`config.mk`:
```
export PLATFORM = asap7
export DESIGN_NAME = uart_tx_arbiter_flat
export DESIGN_NICKNAME = d
export VERILOG_FILES = /design/src/rtl/uart_tx_arbiter_if.sv /design/src/rtl/uart_tx_arbiter.sv /design/src/flat_wrapper.sv
export SDC_FILE = /design/constraint.sdc
export NUM_CORES = 1
export LEC_CHECK = 0
export ABC_AREA = 0
export BUFFER_PORTS_ARGS = -buffer_cell BUFx2_ASAP7_75t_R
export CAP_MARGIN = 20
export CORE_ASPECT_RATIO = 0.6
export CORE_MARGIN = 1.5
export CORE_UTILIZATION = 40
export CORNER = BC
export DETAILED_ROUTE_END_ITERATION = 6
export PLACE_DENSITY = 0.67
export SLEW_MARGIN = 40
export SYNTH_ARGS = -nofsm -noshare
export SYNTH_HDL_FRONTEND = slang
export SYNTH_SLANG_ARGS = --single-unit
```
`constraint.sdc`:
```
# times in ps, capacitances in fF
create_clock -name clk -period 230 [get_ports clk]
set_input_delay 46 -clock clk [delete_from_list [all_inputs] [get_ports clk]]
set_output_delay 46 -clock clk [all_outputs]
set_load 10 [all_outputs]
```
`src/rtl/uart_tx_arbiter_if.sv`:
```
// Handshake bundle between the byte-stream requesters, the round-robin arbiter and the UART TX.
// The slave modport is the arbiter's view. The master modport is the requester/UART side.
interface uart_tx_arbiter_if #(
  parameter int NUM_REQ   = 4,
  parameter int DATA_BITS = 8
);
  localparam int ID_BITS = (NUM_REQ > 1) ? $clog2(NUM_REQ) : 1;

  logic [NUM_REQ*DATA_BITS-1:0] req_tdata;
  logic [NUM_REQ-1:0]           req_tvalid;
  logic [NUM_REQ-1:0]           req_tlast;
  logic [NUM_REQ-1:0]           req_tready;
  logic [DATA_BITS-1:0]         tx_tdata;
  logic                         tx_tdata_valid;
  logic                         tx_ready;
  logic                         grant_active;
  logic [ID_BITS-1:0]           grant_id;
  logic                         timeout_pulse;

  modport slave (
    input  req_tdata, req_tvalid, req_tlast, tx_ready,
    output req_tready, tx_tdata, tx_tdata_valid, grant_active, grant_id, timeout_pulse
  );

  modport master (
    output req_tdata, req_tvalid, req_tlast, tx_ready,
    input  req_tready, tx_tdata, tx_tdata_valid, grant_active, grant_id, timeout_pulse
  );
endinterface

```
`src/rtl/uart_tx_arbiter.sv`:
```
// Round-robin arbiter that shares one UART TX between NUM_REQ byte-stream requesters.
// A grant is held until the owner's tlast byte is accepted, or until the owner stays idle for HOLD_TIMEOUT cycles.
module uart_tx_arbiter #(
  parameter int NUM_REQ      = 4,
  parameter int DATA_BITS    = 8,
  parameter int HOLD_TIMEOUT = 1000
) (
  input logic              clk,
  input logic              rstn,
  uart_tx_arbiter_if.slave bus
);
  localparam int ID_BITS  = (NUM_REQ > 1) ? $clog2(NUM_REQ) : 1;
  localparam int CNT_BITS = (HOLD_TIMEOUT > 1) ? $clog2(HOLD_TIMEOUT) : 1;
  localparam logic [CNT_BITS-1:0] CNT_LAST   = (HOLD_TIMEOUT > 0) ? CNT_BITS'(HOLD_TIMEOUT - 1) : '0;
  localparam logic [CNT_BITS-1:0] CNT_MAX    = '1;
  localparam logic [ID_BITS-1:0]  ID_LAST    = ID_BITS'(NUM_REQ - 1);
  localparam bit                  TIMEOUT_EN = (HOLD_TIMEOUT > 0);

  typedef enum logic {
    IDLE   = 1'b0,
    LOCKED = 1'b1
  } state_t;

  state_t                state;
  logic [ID_BITS-1:0]    grant_id;
  logic [ID_BITS-1:0]    last_grant;
  logic [ID_BITS-1:0]    next_id;
  logic [ID_BITS-1:0]    rr_cand;
  logic                  found;
  logic [CNT_BITS-1:0]   hold_cnt;
  logic                  timeout_pulse;
  logic [DATA_BITS-1:0]  req_bytes [NUM_REQ];
  logic                  locked;
  logic                  cur_valid;
  logic                  cur_last;
  logic                  xfer;

  for (genvar g = 0; g < NUM_REQ; g++) begin : g_unpack
    assign req_bytes[g] = bus.req_tdata[g*DATA_BITS +: DATA_BITS];
  end

  assign locked    = (state == LOCKED);
  assign cur_valid = bus.req_tvalid[grant_id];
  assign cur_last  = bus.req_tlast[grant_id];
  assign xfer      = locked && cur_valid && bus.tx_ready;

  // Search starts one past the previous owner, so every requester gets a turn.
  always_comb begin
    found   = 1'b0;
    next_id = '0;
    rr_cand = last_grant;
    for (int k = 0; k < NUM_REQ; k++) begin
      rr_cand = (rr_cand == ID_LAST) ? '0 : rr_cand + ID_BITS'(1);
      if (!found && bus.req_tvalid[rr_cand]) begin
        found   = 1'b1;
        next_id = rr_cand;
      end
    end
  end

  always_comb begin
    bus.req_tready = '0;
    if (locked) begin
      bus.req_tready[grant_id] = bus.tx_ready;
    end
  end

  assign bus.tx_tdata       = locked ? req_bytes[grant_id] : '0;
  assign bus.tx_tdata_valid = locked && cur_valid;
  assign bus.grant_active   = locked;
  assign bus.grant_id       = grant_id;
  assign bus.timeout_pulse  = timeout_pulse;

  // A tlast release takes priority over a timeout that expires in the same cycle.
  always_ff @(posedge clk or negedge rstn) begin
    if (!rstn) begin
      state         <= IDLE;
      grant_id      <= '0;
      last_grant    <= ID_LAST;
      hold_cnt      <= '0;
      timeout_pulse <= 1'b0;
    end else begin
      timeout_pulse <= 1'b0;
      case (state)
        IDLE: begin
          if (found) begin
            grant_id <= next_id;
            hold_cnt <= '0;
            state    <= LOCKED;
          end
        end
        LOCKED: begin
          if (xfer && cur_last) begin
            last_grant <= grant_id;
            hold_cnt   <= '0;
            state      <= IDLE;
          end else if (TIMEOUT_EN && !cur_valid && (hold_cnt == CNT_LAST)) begin
            last_grant    <= grant_id;
            hold_cnt      <= '0;
            timeout_pulse <= 1'b1;
            state         <= IDLE;
          end else if (cur_valid) begin
            hold_cnt <= '0;
          end else if (hold_cnt != CNT_MAX) begin
            hold_cnt <= hold_cnt + CNT_BITS'(1);
          end
        end
        default: state <= IDLE;
      endcase
    end
  end
endmodule

```
`src/flat_wrapper.sv`:
```
// flat-port wrapper written by rule: the top's interface ports become plain ports
module uart_tx_arbiter_flat 
#(
  parameter int NUM_REQ      = 4,
  parameter int DATA_BITS    = 8,
  parameter int HOLD_TIMEOUT = 1000
)
  (clk, rstn, bus_req_tdata, bus_req_tvalid, bus_req_tlast, bus_tx_ready, bus_req_tready, bus_tx_tdata, bus_tx_tdata_valid, bus_grant_active, bus_grant_id, bus_timeout_pulse);
  uart_tx_arbiter_if #(.NUM_REQ(NUM_REQ), .DATA_BITS(DATA_BITS)) bus_i ();
  input logic clk;
  input logic rstn;
  input wire logic [$bits(bus_i.req_tdata)-1:0] bus_req_tdata;
  input wire logic [$bits(bus_i.req_tvalid)-1:0] bus_req_tvalid;
  input wire logic [$bits(bus_i.req_tlast)-1:0] bus_req_tlast;
  input wire logic [$bits(bus_i.tx_ready)-1:0] bus_tx_ready;
  output wire logic [$bits(bus_i.req_tready)-1:0] bus_req_tready;
  output wire logic [$bits(bus_i.tx_tdata)-1:0] bus_tx_tdata;
  output wire logic [$bits(bus_i.tx_tdata_valid)-1:0] bus_tx_tdata_valid;
  output wire logic [$bits(bus_i.grant_active)-1:0] bus_grant_active;
  output wire logic [$bits(bus_i.grant_id)-1:0] bus_grant_id;
  output wire logic [$bits(bus_i.timeout_pulse)-1:0] bus_timeout_pulse;
  assign bus_i.req_tdata = bus_req_tdata;
  assign bus_i.req_tvalid = bus_req_tvalid;
  assign bus_i.req_tlast = bus_req_tlast;
  assign bus_i.tx_ready = bus_tx_ready;
  assign bus_req_tready = bus_i.req_tready;
  assign bus_tx_tdata = bus_i.tx_tdata;
  assign bus_tx_tdata_valid = bus_i.tx_tdata_valid;
  assign bus_grant_active = bus_i.grant_active;
  assign bus_grant_id = bus_i.grant_id;
  assign bus_timeout_pulse = bus_i.timeout_pulse;
  uart_tx_arbiter #(.NUM_REQ(NUM_REQ), .DATA_BITS(DATA_BITS), .HOLD_TIMEOUT(HOLD_TIMEOUT)) u_core (.clk(clk), .rstn(rstn), .bus(bus_i));
endmodule
```
==> results.toml, run 1 <==
[floorplan]
start_util = 0.412
die_w_um = 12.2
io_pins = 60
rows = 20
design.die.area_um2 = 105
core_um2 = 49.9
die_h_um = 8.55

[layout]
area_delta_synth_final_pct = 35.6
final-instance-count-excl-fill = 296
fillCellCount = 299
final_nets = 301
drive_gt1_frac = 0.539
design_area_um2 = 27.8
utilization = 0.558
antenna_cells = 0

[synthesis]
synth.distinct_cells = 28
synth_xor_area_frac = 0.00781
synthSimpleGateAreaFrac = 0.300
syn_area_um2 = 20.5
async_flop_share = 1.00
synth_adder_area_share = 0
seq_area_frac_synth = 0.295
yosysWarnings = 1
synth_compound_area_frac = 0.312
netlist_instances = 180
yosys_register_bits = 16
synth_flop_cell = "DFFASRHQNx1"
synth_comb_area_leader = "compound AO/OA/AOI/OAI gates"
syn_area_per_cell_um2 = 0.114

[critical_path]
critical_path.max_fanout = 11
worstPathArrival_ps = 199
critPathKind = "flop to primary output"
crit_path_end_kind = "primary output"
critPathLaunchType = "flop"
crit_required_ps = 184

[drt]
drtPass1Iterations = 4
ant_nets = 0
wl_per_cell_um = 1.80
wl_um = 533
drc_errors = 0
vias_per_cell = 6.46
via_count = 1912
drtIter0Drc = 73

[sta]
fmax_mhz = 4090
rsz0062_at_grt = "yes"
worstMarginPinSlew_ps = 54.0
period_needed_ps = 245
relSlewSlack = 0.831
finalSetupViolCount = 9
final.setup_skew_ps = 1.94
hold_viol_final = 0
whs_ps = 18.2
slew_viol_final = 0
post-route-period-util = 1.06
setup_slack_ps = -14.5

[global_routing]
grt_pass1_vias = 1777
grt_overflow = 0
grt_pass1_wl_um = 843
grt_max_degree = 25
grtUsageTotal = 0.0627

[placed_design]
place_area_um2 = 26.6
portBuffers = 59
globalplace.congestion = 0.537
place_inst = 291
dp_hpwl_um = 429
place_ws_ps = 16.7

[clock_network]
root_buffer = "BUFx2"
path_clk_slew_ps = 19
h-tree-depth = 1
cts_max_path_buffers = 2
clk_latency_ps = 31
numClockSinks = 16
cts_tree = "built"
cts_buffers = 3

[pwr]
p_leak_nw = 16.4
peakVddDrop_v = 0.00894
internal_power_mw = 0.525
power_switching_mw = 0.529
power_frac_seq = 0.136
combPwrFrac = 0.818
sw_frac_of_total = 0.502
p_per_area_nw_per_um2 = 37900
power.share.clock = 0.046

[status]
violations = "negative setup slack"
status = "finished with violations"

[hold_path]
hold_path.class = "input pin to async pin"

[flow_run]
timing.max_cap.violations = 0
## critical path, stage by stage, from the launching register on
cell         delay [ps]
DFFASRHQNx1          53
BUFx6f               22
AND2x2               16
AO21x1               15
OR2x2                16
OA211x2              26
BUFx6f               17
## cell usage in the layout, fill, tap and decap left out, types with 3 or more instances in the layout
| master | netlist | final |
|---|---|---|
| BUFx6f | 0 | 12 |
| AND2x2 | 26 | 26 |
| OAI21x1 | 3 | 3 |
| NAND2x1 | 6 | 6 |
| OR3x1 | 7 | 7 |
| NOR2x1 | 4 | 3 |
| AO21x1 | 33 | 33 |
| DFFASRHQNx1 | 16 | 16 |
| OR2x2 | 14 | 14 |
| AND3x1 | 6 | 5 |
| TIEHIx1 | 1 | 16 |
| BUFx2 | 9 | 52 |
| INVx1 | 21 | 19 |
| BUFx3 | 0 | 7 |
| OA21x2 | 6 | 6 |
| OA211x2 | 11 | 11 |
## metrics by stage
stage	TNS, ps	total power, mW
after floorplan	0	0.794
after global placement	0	0.915
after detailed placement	0	0.918
after CTS	-105	1.04
after global routing	-165	1.09
final	-117	1.05
## state kept, by name, indices dropped and copies added, names as in the netlist
name,flops
u_core.bus.grant_active,1
u_core.bus.timeout_pulse,1
u_core.hold_cnt,10
u_core.bus.grant_id,2
u_core.last_grant,2
## per-layer routing
layer | vias to the layer above | wire length [um] | global-route usage
M7 | - | 0 | 0
M6 | 0 | 0 | 0
M5 | 0 | 35 | 0.0257
M4 | 51 | 48 | 0.0228
M3 | 132 | 235 | 0.114
M2 | 972 | 213 | 0.144
M1 | 757 | - | -
## Yosys cell counts (all sizes together), types with 2 or more instances
master     instances  share of area
AO21              34           0.15
AND2              26           0.11
INV               21          0.045
DFFASRHQN         16           0.30
OR2               14          0.060
OA211             11          0.063
BUF               10          0.038
OR3                7          0.030
AND3               6          0.026
NAND2              6          0.026
OA21               6          0.030
NOR2               4          0.017
OAI21              3          0.017
AND4               2         0.0099
AO22               2          0.014
OR5                2          0.011
## area by class of cell
type / count / area, um^2 / area share
multi-input combinational: 132 / 12.8 / 0.460
sequential: 16 / 6.07 / 0.218
timing repair buffer: 68 / 5.93 / 0.213
tap: 40 / 1.17 / 0.0419
inverter: 21 / 0.948 / 0.0340
tie: 16 / 0.700 / 0.0251
clock buffer: 3 / 0.219 / 0.00786
## repair_timing
action	in CTS	in global routing
endpoints found under the setup margin	10	13
hold buffers	0	0
setup buffers	0	1
gates resized for setup	29	5
cloned	0	1
pin swaps	0	0
## power groups by stage
stage	sequential, mW	combinational (mW)	clock [mW]
3_5_place_dp	0.144	0.775	0
6_report	0.143	0.863	0.0488
3_3_place_gp	0.143	0.772	0
2_1_floorplan	0.136	0.658	0
4_1_cts	0.141	0.849	0.0492
5_1_grt	0.146	0.890	0.0524
## cells by family (layout without fill, tap and decap cells)
logic type,count (synthesis),in the layout
compound gates,62,62
other cells,1,16
flops,16,16
buf+inv,31,92
simple gates,69,69
xor+xnor,1,1
## final timing paths
check | endpoint | slack [ps] | depth (start not counted) | start
worst min register to register | u_core.hold_cnt[7] | 54 | 2 | u_core.hold_cnt[7]
min in group clk | u_core.bus.grant_id[1] | 48 | 3 | bus_req_tvalid[3]
worst max-delay path | bus_tx_tdata[6] | -15 | 6 | u_core.bus.grant_id[0]
worst min-delay path | u_core.hold_cnt[6] | 18 | 1 | rstn
worst max register to register | u_core.hold_cnt[3] | 9 | 6 | u_core.bus.grant_id[0]
max in group asynchronous | u_core.last_grant[0] | 183 | 1 | rstn
(Power assumes the default switching activity.)
==> run 2: changes to the inputs <==
--- a/config.mk
+++ b/config.mk
@@ -12,8 +12,10 @@
 export CORE_MARGIN = 1.5
 export CORE_UTILIZATION = 40
 export CORNER = BC
+export CTS_CLUSTER_DIAMETER = 20
 export DETAILED_ROUTE_END_ITERATION = 6
 export PLACE_DENSITY = 0.67
+export SETUP_SLACK_MARGIN = 15.0
 export SLEW_MARGIN = 40
 export SYNTH_ARGS = -nofsm -noshare
 export SYNTH_HDL_FRONTEND = slang
==> constraint.sdc (replaced) <==
# times in ps, capacitances in fF
create_clock -name clk -period 240 [get_ports clk]
set_input_delay 48 -clock clk [delete_from_list [all_inputs] [get_ports clk]]
set_output_delay 48 -clock clk [all_outputs]
set_load 10 [all_outputs]
==> results.toml, run 2 (synthesis results as in run 1) <==
[status]
status = "finished with violations"
violations = "negative setup slack"

[clock_network]
path_clk_slew_ps = 21
root_buffer = "BUFx2"
cts_max_path_buffers = 2
numClockSinks = 16
cts_hold_buffers = 0
clk_latency_ps = 33
cts_tree = "built"
h-tree-depth = 1
cts_buffers = 3

[critical_path]
critPathLaunchType = "flop"
critPathKind = "flop to primary output"
critPathBufInv = 2
cpPeakStageDelay_ps = 51
path_common_cell = "BUFx6f"
crit_path_end_kind = "primary output"
critical_path.max_fanout = 12
worstPathArrival_ps = 199
path_delay_family = "flip-flops"
cp_slowest_cell = "DFFASRHQNx1"
crit_required_ps = 192
worstPathCellList = "BUFx6f -> AND2x2 -> AO21x1 -> OR2x2 -> OA211x2 -> BUFx6f"

[layout]
area_delta_synth_final_pct = 42.0
final_common_cell = "BUFx2"
final_cell_mix = "BUFx2, AO21x1, AND2x2"
largestRegisters = "u_core.hold_cnt: 10 flops, u_core.bus.grant_id: 2 flops, u_core.last_grant: 2 flops"
largest_register = "u_core.hold_cnt"
utilization = 0.585
antenna_cells = 0
final_nets = 307
final-instance-count-excl-fill = 303
drive_gt1_frac = 0.555
largest_reg_flops = 10

[sta]
final.setup_skew_ps = 3.12
relSlewSlack = 0.827
worstMarginPinSlew_ps = 55.3
slew_viol_final = 0
hold_viol_final = 0
fmax_mhz = 4060
rsz0062_at_grt = "yes"
whs_ps = 18.1
post-route-period-util = 1.03
finalSetupViolCount = 8
period_needed_ps = 247
setup_slack_ps = -6.55
setup-tns-final_ps = -38.8

[drt]
drtPass1Iterations = 2
drc_errors = 0
ant_nets = 0
m2_length_um = 201
drtIter0Drc = 106
wl_m4_um = 58
vias_per_cell = 6.51
wl_um = 540
via_count = 1972
wl_m3_um = 236
wl_per_cell_um = 1.78

[placed_design]
dp_hpwl_um = 418
globalplace.congestion = 0.534
place_ws_ps = 17.6
portBuffers = 59
place_inst = 292

[global_routing]
grt_pass1_wl_um = 852
grt_pass1_vias = 1814
grt_overflow = 0
grtUsageTotal = 0.0631
grt_max_degree = 17

[flow_run]
timing.max_cap.violations = 0

[pwr]
p_leak_nw = 17.9
p_per_area_nw_per_um2 = 37300
peakVddDrop_v = 0.00803

[floorplan]
io_pins = 60
design.die.area_um2 = 105
die_h_um = 8.55
rows = 20
start_util = 0.412
core_um2 = 49.9
die_w_um = 12.2

[hold_path]
hold_path.class = "input pin to async pin"
## run 2: cell types whose count changed in the layout (fill, tap and decap cells not counted), sizes merged
cell,change
BUF,+7
## run 2: worst paths after layout
| check | startpoint | endpoint | slack (ps) | depth (start not counted) |
|---|---|---|---|---|
| worst max-delay path | u_core.bus.grant_id[0] | bus_tx_tdata[3] | -7 | 6 |
| worst min-delay path | rstn | u_core.hold_cnt[6] | 18 | 1 |
| worst max register to register | u_core.bus.grant_id[0] | u_core.hold_cnt[3] | 27 | 7 |
| worst min register to register | u_core.hold_cnt[9] | u_core.hold_cnt[9] | 54 | 2 |
| max in group asynchronous | rstn | u_core.last_grant[1] | 194 | 1 |
| min in group clk | bus_req_tvalid[3] | u_core.bus.grant_id[1] | 48 | 3 |
## run 2: layout make-up
cell class	instances	area (um^2)
clock buffers	4	0.394
fillers	279	20.7
inverters	21	0.962
multi-input cells	132	13.1
flip-flops and latches	16	6.07
well taps	40	1.17
tie cells	16	0.700
repair buffers	74	6.78
## run 2: through the flow
| step | power, mW | cell area [um^2] |
|---|---|---|
| detailed placement | 0.880 | 26.6 |
| floorplan | 0.765 | 21.3 |
| global route | 1.12 | 29.2 |
| finish | 1.09 | 29.2 |
| CTS | 1.05 | 28.3 |
| global placement | 0.879 | 26.6 |
## run 2: timing repair
item,in CTS,in global routing
pin swaps,0,0
setup buffers,2,4
gates cloned,1,0
resized for setup,38,13
endpoints found under the setup margin,13,14
## run 2: per-layer routing
| metal | vias to the layer above | track usage | share of wire |
|---|---|---|---|
| M7 | - | 0 | 0 |
| M6 | 0 | 0 | 0 |
| M5 | 0 | 0.0294 | 0.080 |
| M4 | 50 | 0.0228 | 0.11 |
| M3 | 132 | 0.115 | 0.44 |
| M2 | 1020 | 0.143 | 0.37 |
| M1 | 770 | - | - |
## run 2: report_power, final
| part | switching [mW] | total (mW) | internal [mW] |
|---|---|---|---|
| registers | 0.0319 | 0.138 | 0.106 |
| logic | 0.460 | 0.883 | 0.423 |
| clock network | 0.0321 | 0.0677 | 0.0356 |
| total | 0.524 | 1.09 | 0.565 |
==> run 3: changes to the inputs <==
--- a/config.mk
+++ b/config.mk
@@ -8,13 +8,15 @@
 export ABC_AREA = 0
 export BUFFER_PORTS_ARGS = -buffer_cell BUFx2_ASAP7_75t_R
 export CAP_MARGIN = 20
+export CELL_PAD_IN_SITES_DETAIL_PLACEMENT = 0
+export CELL_PAD_IN_SITES_GLOBAL_PLACEMENT = 1
 export CORE_ASPECT_RATIO = 0.6
 export CORE_MARGIN = 1.5
-export CORE_UTILIZATION = 40
+export CORE_UTILIZATION = 37
 export CORNER = BC
 export CTS_CLUSTER_DIAMETER = 20
 export DETAILED_ROUTE_END_ITERATION = 6
-export PLACE_DENSITY = 0.67
+export PLACE_DENSITY_LB_ADDON = 0.1
 export SETUP_SLACK_MARGIN = 15.0
 export SLEW_MARGIN = 40
 export SYNTH_ARGS = -nofsm -noshare
==> results.toml, run 3 (synthesis results as in run 1) <==
[critical_path]
path_common_cell = "BUFx6f"
worstPathArrival_ps = 201
critical_path.max_fanout = 6
rr_startpoint = "u_core.bus.grant_id[0]"
critPathBufInv = 2
r2r_slack_ps = 12
ff2ff_path_depth = 9
critPathKind = "flop to primary output"
worstPathCellList = "BUFx6f -> AND2x4 -> AO21x1 -> OR2x2 -> OA211x2 -> BUFx6f"
crit_path_end_kind = "primary output"
reg2reg_to = "u_core.hold_cnt[1]"
critPathLaunchType = "flop"
path_delay_family = "flip-flops"
cp_slowest_cell = "DFFASRHQNx1"
crit_required_ps = 192
cpPeakStageDelay_ps = 54

[layout]
largestRegisters = "u_core.hold_cnt: 10 flops, u_core.bus.grant_id: 2 flops, u_core.last_grant: 2 flops"
utilization = 0.565
design_area_um2 = 29.1
final_common_cell = "BUFx2"
multi_input_area_um2 = 13.4
antenna_cells = 0
seq_area_um2 = 6.07
area_delta_synth_final_pct = 42.0
largest_register = "u_core.hold_cnt"
fillCellCount = 295
drive_gt1_frac = 0.553
final_cell_mix = "BUFx2, AO21x1, INVx1"
largest_reg_flops = 10
final-instance-count-excl-fill = 302
final_nets = 307

[clock_network]
cts_tree = "built"
path_clk_slew_ps = 19
cts_buffers = 3
numClockSinks = 16
cts_hold_buffers = 0
cts_max_path_buffers = 2
root_buffer = "BUFx2"
h-tree-depth = 1
clk_latency_ps = 32

[sta]
slew_viol_final = 0
setup-tns-final_ps = -49.6
setup_slack_ps = -8.58
post-route-period-util = 1.04
worstMarginPinSlew_ps = 56.7
finalSetupViolCount = 8
hold_viol_final = 0
fmax_mhz = 4020
period_needed_ps = 249
relSlewSlack = 0.823
whs_ps = 18.5
rsz0062_at_grt = "yes"
final.setup_skew_ps = 2.06

[global_routing]
grt_pass1_wl_um = 865
grt_pass1_vias = 1736
grtUsagem3 = 0.0913
grtUsageTotal = 0.0606
grt_overflow = 0
top_usage_layer = "M2"
m2_usage = 0.149
grtUsagem4 = 0.0353
grt_max_degree = 17

[drt]
via_count = 1938
wl_per_cell_um = 1.89
drc_errors = 0
wl_um = 570
drtIter0Drc = 54
vias_per_cell = 6.42
drtPass1Iterations = 2
ant_nets = 0

[placed_design]
place_inst = 292
place_ws_ps = 15.5
dp_hpwl_um = 439
portBuffers = 59
globalplace.congestion = 0.524
place_area_um2 = 26.6

[hold_path]
hold_path.class = "input pin to async pin"

[floorplan]
io_pins = 60
design.die.area_um2 = 111
die_w_um = 12.6
rows = 20
start_util = 0.398
die_h_um = 8.77
core_um2 = 51.6

[pwr]
p_leak_nw = 17.9
finalPower_mw = 1.08
p_per_area_nw_per_um2 = 37000
peakVddDrop_v = 0.00930

[flow_run]
timing.max_cap.violations = 0

[status]
violations = "negative setup slack"
status = "finished with violations"
==> run 3: layout make-up <==
| cell class | count | area share |
|---|---|---|
| clock buffer | 3 | 0.00750 |
| sequential | 16 | 0.208 |
| timing repair buffer | 74 | 0.226 |
| tie | 16 | 0.0240 |
| multi-input combinational | 132 | 0.461 |
| tap | 40 | 0.0400 |
| inverter | 21 | 0.0335 |
==> run 3: how the worst max path moves through the flow <==
stage	start	endpoint	slack [ps]	cells after the start
global route	u_core.bus.grant_id[0]	bus_tx_tdata[7]	-14	6
floorplan	u_core.bus.grant_id[0]	bus_tx_tdata[2]	19	5
global placement	u_core.bus.grant_id[0]	bus_tx_tdata[5]	16	6
CTS	u_core.bus.grant_id[0]	bus_tx_tdata[7]	-8	6
detailed placement	u_core.bus.grant_id[0]	bus_tx_tdata[5]	16	6
finish	u_core.bus.grant_id[0]	bus_tx_tdata[5]	-9	6
==> run 3: repair_timing <==
item                                    4_1_cts  5_1_grt
pin swaps                                    11       16
hold endpoints to repair                      0        0
endpoints found under the setup margin       13       23
gates resized for setup                      40       17
cloned                                        2        0
setup buffers                                 5        0
==> run 3: power breakdown <==
group | total (mW) | leakage, nW | internal, mW | switching [mW]
clock | 0.0468 | 0.130 | 0.0171 | 0.0298
sequential | 0.136 | 1.71 | 0.106 | 0.0303
combinational | 0.894 | 16.1 | 0.427 | 0.468
total | 1.08 | 17.9 | 0.550 | 0.528
==> run 3: layer usage <==
layer	routed length, um	share of wire
M2	244	0.43
M3	224	0.39
M4	67	0.12
M5	34	0.060
M6	0	0
M7	0	0
